<file path="src/rtl/mem_arbiter.sv">
// Arbitrates instruction-fetch and data ports onto one single-port memory; grants are combinational.
// Read data returns one cycle after grant; data wins unless fetch has been starved MAX_D_BURST grants.
module mem_arbiter #(
  parameter int WORD_LEN    = 32,
  parameter int MAX_D_BURST = 4
) (
  input  logic                clk,
  input  logic                rst,
  input  logic                i_req,
  input  logic [WORD_LEN-1:0] i_addr,
  output logic                i_gnt,
  output logic                i_rvalid,
  output logic [WORD_LEN-1:0] i_rdata,
  input  logic                d_req,
  input  logic                d_we,
  input  logic [WORD_LEN-1:0] d_addr,
  input  logic [WORD_LEN-1:0] d_wdata,
  output logic                d_gnt,
  output logic                d_rvalid,
  output logic [WORD_LEN-1:0] d_rdata,
  output logic [WORD_LEN-1:0] m_addr,
  output logic                m_wen,
  output logic [WORD_LEN-1:0] m_wdata,
  input  logic [WORD_LEN-1:0] m_rdata
);

  localparam logic [1:0] IDLE   = 2'd0;
  localparam logic [1:0] RESP_I = 2'd1;
  localparam logic [1:0] RESP_D = 2'd2;

  localparam logic [3:0] CNT_MAX = 4'(MAX_D_BURST);

  logic [1:0] state, state_nxt;
  logic [3:0] cnt, cnt_nxt;
  logic       i_win;

  // Grants are held off during reset so nothing is issued until the first post-release edge.
  always_comb begin
    i_win = i_req && (!d_req || (cnt == CNT_MAX));
    i_gnt = !rst && i_win;
    d_gnt = !rst && d_req && !i_win;
  end

  always_comb begin
    m_addr  = '0;
    m_wen   = 1'b0;
    m_wdata = '0;
    if (i_gnt) begin
      m_addr = i_addr;
    end else if (d_gnt) begin
      m_addr  = d_addr;
      m_wen   = d_we;
      m_wdata = d_wdata;
    end
  end

  always_comb begin
    cnt_nxt = cnt;
    if (i_gnt || !i_req) begin
      cnt_nxt = '0;
    end else if (d_gnt && (cnt != CNT_MAX)) begin
      cnt_nxt = cnt + 4'd1;
    end
  end

  // Stores complete at grant, so only loads and fetches owe a response.
  always_comb begin
    state_nxt = IDLE;
    if (i_gnt) begin
      state_nxt = RESP_I;
    end else if (d_gnt && !d_we) begin
      state_nxt = RESP_D;
    end
  end

  always_ff @(posedge clk or posedge rst) begin
    if (rst) begin
      state <= IDLE;
      cnt   <= '0;
    end else begin
      state <= state_nxt;
      cnt   <= cnt_nxt;
    end
  end

  always_comb begin
    i_rvalid = (state == RESP_I);
    d_rvalid = (state == RESP_D);
    i_rdata  = i_rvalid ? m_rdata : '0;
    d_rdata  = d_rvalid ? m_rdata : '0;
  end

endmodule

</file>
<file path="config.mk">
export PLATFORM = asap7
export DESIGN_NAME = mem_arbiter
export DESIGN_NICKNAME = d
export VERILOG_FILES = /design/src/rtl/mem_arbiter.sv
export SDC_FILE = /design/constraint.sdc
export NUM_CORES = 1
export LEC_CHECK = 0
export BUFFER_PORTS_ARGS = -buffer_cell BUFx4_ASAP7_75t_R
export CAP_MARGIN = 10
export CORE_MARGIN = 1
export CORE_UTILIZATION = 25
export CORNER = WC
export DETAILED_ROUTE_END_ITERATION = 7
export PLACE_DENSITY = 0.66
export SYNTH_ARGS = -nofsm -noshare
export SYNTH_HDL_FRONTEND = slang
export SYNTH_SLANG_ARGS = --single-unit
</file>
<file path="constraint.sdc">
# times in ps, capacitances in fF
create_clock -name clk -period 350 [get_ports clk]
set_input_delay 17.5 -clock clk [delete_from_list [all_inputs] [get_ports clk]]
set_output_delay 17.5 -clock clk [all_outputs]
set_load 0.5 [all_outputs]
</file>
# After elaboration in Yosys (flattened, before gate mapping)
# Cells that the tools add are included.
# op_classes
addsub	1
eq_ne	4
n_reduce_logical	14
mux	12
# op_table
operator	count
$mux 32	6
$mux 4	2
$logic_and 1x1->1	6
$logic_not 1->1	5
$add 4x1->4 const B	1
$eq 4x3->1 const B	1
$mux 2	2
$ne 4x3->1 const B	1
$eq 2x1->1 const B	1
$eq 2x2->1 const B	1
$logic_or 1x1->1	2
$mux 1	2
$reduce_bool 2->1	1
# totals
wordCells	33
out_inout_bits	133
ff_bits	6

# Depth between registers and ports, before layout
# Gate-level depths: netlist of run 1.
# depth
depth_word	8
ltp_mapped	7
depth_no_buf	4

# Least setup slack after synthesis of run 1
# No wires, ideal clock.
# synth_path
path_type	register -> register
start	register cnt[0]
end	register cnt[2]
slack_ps	-7.8
n_path_buf	2
period_less_slack_ps	357.8
arrival_time_ps	324.9
stages_incl_launch_ff	7
required_ps	317.0
cell_sequence	DFFASRHQNx1 -> AND2x2 -> AO31x2 -> NAND2x2 -> BUFx6f -> AO32x1 -> BUFx3
# synth_via
elab_chain_cells	7
# synth_rtl
element	line	source
start, declared	34	logic [3:0] cnt, cnt_nxt;
start signal, assigned	82	cnt <= cnt_nxt;
branches (longest 7 deep; another with $add 4x1->4)	--	
# Parallel ways; which one is timed is not known. The select of a mux whose other input is x is not followed.
# A chain may end at the register's enable or synchronous reset.

# Worst setup path after layout of run 1
# layout_path
start	register cnt[3]
end	output port m_addr[10]
# layout_via
elab_chain_cells	7
# layout_rtl
element	line	source
$eq 4x3->1 (*)	39	i_win = i_req && (!d_req || (cnt == CNT_MAX));
$logic_or 1x1->1 (*)	39	
$logic_and 1x1->1 (*)	39	
$logic_not 1->1	41	d_gnt = !rst && d_req && !i_win;
$logic_and 1x1->1	41	
$mux 32	50	end else if (d_gnt) begin
$mux 32 (*)	48	if (i_gnt) begin
end, declared	21	output logic [WORD_LEN-1:0] m_addr,
# Every way passes the cells marked *; elsewhere a longest branch is shown, timed or not.

==> results of run 1 <==
-- final cells by class --
type	count	area (sq um)	area share [%]
Sequential cell	6	2.27	4.11
Clock buffer	3	0.219	0.395
Inverter	8	0.437	0.791
Multi-Input combinational cell	218	20.0	36.1
Tap cell	74	2.16	3.90
Timing Repair Buffer	286	30.0	54.2
Tie cell	6	0.262	0.474
-- power by group through the flow --
stage / Sequential [W] / Clock, W / Combinational, W
floorplan: 0.0000109 / 0 / 0.0000367
global placement: 0.0000106 / 0 / 0.0000937
global route: 0.0000105 / 0.0000127 / 0.000100
detailed placement: 0.0000106 / 0 / 0.0000941
CTS: 0.0000105 / 0.0000121 / 0.0000963
finish: 0.0000104 / 0.0000120 / 0.0000962
-- cells in the final DEF (no fill, tap or decap) --
cell	instances
INVx2	2
AO32x1	1
OA21x2	3
AND2x2	5
AND4x1	33
BUFx4f	46
BUFx4	220
AO31x2	1
AND5x1	1
OR4x1	1
BUFx3	7
DFFASRHQNx1	6
NAND2x2	1
AO22x1	1
OAI21x1	1
INVx3	2
BUFx6f	6
AND3x1	134
OA211x2	1
INVx1	4
NOR2x1	2
BUFx12f	1
AO21x1	33
BUFx2	9
TIEHIx1	6
-- layer usage --
metal | up-vias | part of all wire [%] | global-route usage (%) | wire length (um)
M1 | 1523 | - | - | -
M2 | 1813 | 32 | 18.2 | 392
M3 | 352 | 42 | 16.2 | 504
M4 | 131 | 16 | 6.39 | 197
M5 | 0 | 9.5 | 5.25 | 115
M6 | 0 | 0 | 0 | 0
M7 | - | 0 | 0 | 0
-- stage by stage --
stage / cell area (sq um) / setup slack, ps / TNS (ps) / total power [W]
6_report: 55.3 / -55.8 / -3292 / 0.000119
5_1_grt: 55.3 / -69.5 / -4231 / 0.000124
4_1_cts: 55.2 / -54.2 / -3237 / 0.000119
3_5_place_dp: 54.0 / 4.03 / 0 / 0.000105
3_3_place_gp: 54.0 / 6.94 / 0 / 0.000104
2_1_floorplan: 26.2 / -7.84 / -7.84 / 0.0000476
-- cells by family after synthesis --
kind of cell / count (synthesis) / synth area share [%]
AOI/OAI and AO/OA: 41 / 15.0
and+or+nand+nor: 177 / 61.8
DFF: 6 / 8.75
buffers and inverters: 50 / 14.2
other: 1 / 0.168
-- tightest hold or removal path, cell delays in order --
cell and delay, ps:
BUFx4 28, INVx1 10, AND3x1 21
-- sequential cells by signal (all words and copies together) (netlist names) --
name / flops
state: 2
cnt: 4
-- final timing paths --
kind                                           end  slack (ps)  cells past startpoint
worst max-delay path                    m_addr[10]         -56                      6
worst max register to register  state[1]$_DFF_PP0_          -7                      6
worst min-delay path            state[1]$_DFF_PP0_           3                      3
max in group asynchronous       state[1]$_DFF_PP0_         276                      3
worst min register to register  cnt[2]$_DFFE_PP0P_         119                      2
min in group asynchronous       cnt[2]$_DFFE_PP0P_          44                      3
-- timing repair --
| item | CTS | global route |
|---|---|---|
| setup buffers | 1 | 0 |
| setup endpoints to repair | 72 | 102 |
| hold buffers | 0 | 0 |
| cloned | 1 | 0 |
| gates resized for setup | 53 | 5 |
==> impl_metrics.tcl, run 1 <==
set metrics [dict create \
    status "complete, but fails checks" \
    violations "setup timing" \
    synthArstFlopShare_pct 100 \
    synth_top_area_share_pct 45.1 \
    grt_pass1_vias 3757 \
    slowest_stage "DFFASRHQNx1" \
    crit_path_start "cnt[3]$_DFFE_PP0P_" \
    core-area_sq_um 101 \
    combPwrFrac_pct 81.0 \
    ant_nets 0 \
    slew_headroom_pct 43.2 \
    num_io_pins 266 \
    post_drt_wl_per_cell_um 2.01 \
    die-width_um 12.2 \
    rows 37 \
    max_freq_ghz 2.46 \
    cp_max_fo 11 \
    drive_gt1_share_pct 57.7 \
    drc 0 \
    p_clk_share_pct 10.1 \
    cts.clk_slew.worst_paths_ps 19 \
    p_leak_nw 1020 \
    overflow 0 \
    p_int_w 0.0000792 \
    setup_slack_ps -55.8 \
    cts_buffers 3 \
    fin_skew_ps 3.08 \
    rsz0062_at_grt "true" \
    hold_slack_ps 3.37 \
    synth_area_sq_um 26.0 \
    drtPass1Iterations 4 \
    cp_cell_sequence "AND2x2 -> AO31x2 -> NAND2x2 -> BUFx3 -> AO21x1 -> BUFx4" \
    setup_viol 68 \
    p_sw_share_pct 32.4 \
    tightest_slew_ps 182 \
    start_util_pct 25.6 \
    p_switching_w 0.0000384 \
    period_needed_ps 406 \
    final_nets 662 \
    cp-start-kind "flop" \
    ys_ff_latch 6 \
    dieArea_sq_um 149 \
    min_from "d_we" \
    synth_top_area_cell "AND3x1" \
    fin_util_pct 54.6 \
    crit_required_ps 333 \
    yosysWarnings 1 \
    dp_hpwl_um 993 \
    syn_area_per_cell_sq_um 0.0945 \
    fin_cells 601 \
    cts_root_buf "BUFx2" \
    area_growth_pct 113 \
    ys_seq_area_share_pct 8.75 \
    n_antenna_cell 0 \
    grt_pass1_wl_um 1850 \
    ys_types 21 \
    yosys-top-cells-area "AND3x1 (45%), AND4x1 (13%), AO21x1 (11%)" \
    cp.arrival_ps 388 \
    vias_per_cell 6.35 \
    drt_iter0_drc 87 \
    period_share_pct 116 \
    critPathTopFamily "flip-flops" \
    final_hold_viol_count 0 \
    syn-instance-count 275 \
    critPathCaptureType "output pin" \
    synth-main-ff-cell "DFFASRHQNx1" \
    via_count 3819 \
    path_class "reg -> out" \
    portBuffers 265 \
    gp_congestion 0.572 \
    maxCapViolCount 0 \
    power.density_nw_per_um2 2140 \
    grt_max_degree 42 \
    drt-total-wl_um 1210 \
    yosysMostFrequentCell "AND3x1" \
    slowest_delay_ps 94 \
    r2r_start "cnt[3]$_DFFE_PP0P_" \
    worstHoldPathType "in -> reg" \
    place_inst 596 \
    synth_common_cells "AND3x1 (134), AND4x1 (33), AO21x1 (33)" \
    irDropWorstVdd_mv 0.685 \
    htreeDepth 1 \
    slew_viol_final 0 \
    cts_buffer_depth 2 \
    num-fill-cells 575 \
    cts_tree "done" \
    grt_usage_pct 9.27 \
    clock_sinks 6 \
    path_buf_inv 2 \
    power_frac_seq_pct 8.8 \
    die_h_um 12.2 \
    clkLatencyLatePin_ps 52 \
]
Power figures use the tool's default switching activity.
==> run 2: changes to the inputs <==
--- a/config.mk
+++ b/config.mk
@@ -11,7 +11,6 @@
 export CORE_UTILIZATION = 25
 export CORNER = WC
 export DETAILED_ROUTE_END_ITERATION = 7
-export PLACE_DENSITY = 0.66
 export SYNTH_ARGS = -nofsm -noshare
 export SYNTH_HDL_FRONTEND = slang
 export SYNTH_SLANG_ARGS = --single-unit
==> constraint.sdc (replaced) <==
# times in ps, capacitances in fF
create_clock -name clk -period 450 [get_ports clk]
set_input_delay 22.5 -clock clk [delete_from_list [all_inputs] [get_ports clk]]
set_output_delay 22.5 -clock clk [all_outputs]
set_load 0.5 [all_outputs]
==> run 2 against run 1 <==
  * The flow now finishes without violations
  * Clock power down 19%
  * Clock skew barely moved
  * Global-route usage grew 0.052 points
  * Non-clock buffer count shrank 11
  * Via count is 0.73% lower
  * Final area fell by 3.7%
  * Worst hold slack gained 5.5 ps
  * Critical path depth is the same
  * Largest cell class unchanged
  * Largest power group unchanged
==> impl_metrics.tcl, run 2 (synthesis gave the netlist of run 1 again) <==
set metrics [dict create \
    status "finished, final reports clean" \
    final_area_sq_um 53.3 \
    via_count 3791 \
    regMostFlops "cnt" \
    cts.clk_slew.worst_paths_ps 21 \
    clock_sinks 6 \
    period_share_pct 95.8 \
    slew_headroom_pct 43.5 \
    drt_iter0_drc 108 \
    grt_max_degree 43 \
    cp_cell_sequence "INVx1 -> AO31x2 -> NAND2x2 -> BUFx3 -> AO21x1 -> BUFx4" \
    multiInputGateArea_sq_um 20.0 \
    gp_congestion 0.555 \
    setup_viol 0 \
    clkLatencyLatePin_ps 53 \
    final_nets 651 \
    fin_skew_ps 3.11 \
    dieArea_sq_um 149 \
    drt-total-wl_um 1220 \
    rsz0062_at_grt "false" \
    critPathCaptureType "output pin" \
    placed_cell_area_sq_um 53.0 \
    final_hold_viol_count 0 \
    n_antenna_cell 0 \
    num_io_pins 266 \
    ant_nets 0 \
    rows 37 \
    htreeDepth 1 \
    core-area_sq_um 101 \
    die_h_um 12.2 \
    slew_viol_final 0 \
    fin_cells 590 \
    maxCapViolCount 0 \
    grt_usage_pct 9.32 \
    place_inst 587 \
    worstHoldPathType "in -> reg" \
    cts_buffers 3 \
    dp_hpwl_um 974 \
    cts_buffer_depth 2 \
    portBuffers 265 \
    area_growth_pct 105 \
    fin_util_pct 52.5 \
    die-width_um 12.2 \
    max_freq_ghz 2.32 \
    start_util_pct 25.6 \
    critPathTopFamily "buffers and inverters" \
    mostFrequentLayoutCell "BUFx4" \
    slowest_delay_ps 101 \
    power.density_nw_per_um2 1680 \
    tightest_slew_ps 181 \
    cts_root_buf "BUFx2" \
    vias_per_cell 6.43 \
    cp-start-kind "flop" \
    place_ws_ps 54.9 \
    cts_tree "done" \
    slowest_stage "DFFASRHQNx1" \
    largest_reg_flops 4 \
    seq_area_sq_um 2.27 \
    overflow 0 \
    path_class "reg -> out" \
    post_drt_wl_per_cell_um 2.07 \
    setup_slack_ps 18.7 \
    final_cell_mix "BUFx4 (265), AND3x1 (134), AO21x1 (33), AND4x1 (33), BUFx2 (8)" \
    setup_tns_ps 0 \
    grt_pass1_wl_um 1850 \
    reg_top3 "cnt: 4 flops, state: 2 flops" \
    irDropWorstVdd_mv 0.640 \
    cp.arrival_ps 409 \
    num-fill-cells 606 \
    crit_required_ps 428 \
    cts_setup_buffers 0 \
    drive_gt1_share_pct 56.6 \
    p_leak_nw 972 \
    period_needed_ps 431 \
    drtPass1Iterations 4 \
    path_buf_inv 3 \
    cp_max_fo 28 \
    grt_pass1_vias 3632 \
    drc 0 \
]
-- run 2: cell types whose count changed in the layout (fill, tap and decap cells not counted) --
cell / change
BUFx6f: -4
BUFx3: -4
BUFx12f: -1
BUFx4: +45
BUFx4f: -46
BUFx2: -1
INVx2: -1
INVx1: +1
-- run 2: repair_timing --
item                                   in CTS  in global routing
endpoints found under the hold margin       0                  0
gates resized for setup                     3                  3
hold buffers                                0                  0
setup endpoints to repair                  32                 37
-- run 2: per-layer routing --
layer | wire length, um | global-route usage [%] | up-vias
M1 | - | - | 1501
M2 | 435 | 20.0 | 1824
M3 | 478 | 15.5 | 347
M4 | 202 | 6.71 | 119
M5 | 106 | 4.20 | 0
M6 | 0 | 0 | 0
M7 | 0 | 0 | -
-- run 2: worst register-to-register path, delay by kind of cell, from the launching register on --
family	cells	stage delay [ps]
simple gates	3	120
buf+inv	1	54
compound gates	1	38
flops	1	99
-- run 2: per-stage QoR --
stage	total power, W	hold WS (ps)
global placement	0.0000800	64.3
finish	0.0000897	8.82
detailed placement	0.0000803	66.4
CTS	0.0000901	7.39
global route	0.0000936	8.01
floorplan	0.0000371	29.2
-- run 2: cell type report --
type,count,share of cell area (%)
clock buffers,3,0.411
repair buffers,275,52.5
flip-flops and latches,6,4.27
tie cells,6,0.493
inverters,8,0.794
well taps,74,4.05
multi-input cells,218,37.5
-- run 2: report_power, final --
group	leakage [nW]	internal (W)	switching [W]
Clock	2.83	0.00000526	0.00000447
Combinational	958	0.0000466	0.0000242
Sequential	11.4	0.00000787	0.000000305
Total	972	0.0000597	0.0000290
-- run 2: worst paths after layout --
path                                     from            endpoint  slack, ps  depth (start not counted)
max reg2reg                cnt[3]$_DFFE_PP0P_  state[1]$_DFF_PP0_        107                          5
max                        cnt[2]$_DFFE_PP0P_           m_addr[5]         19                          6
min in group asynchronous                 rst  state[0]$_DFF_PP0_         42                          3
max in group asynchronous                 rst  cnt[3]$_DFFE_PP0P_        369                          3
min reg2reg                cnt[2]$_DFFE_PP0P_  cnt[2]$_DFFE_PP0P_        132                          2
min                                      d_we  state[1]$_DFF_PP0_          9                          3
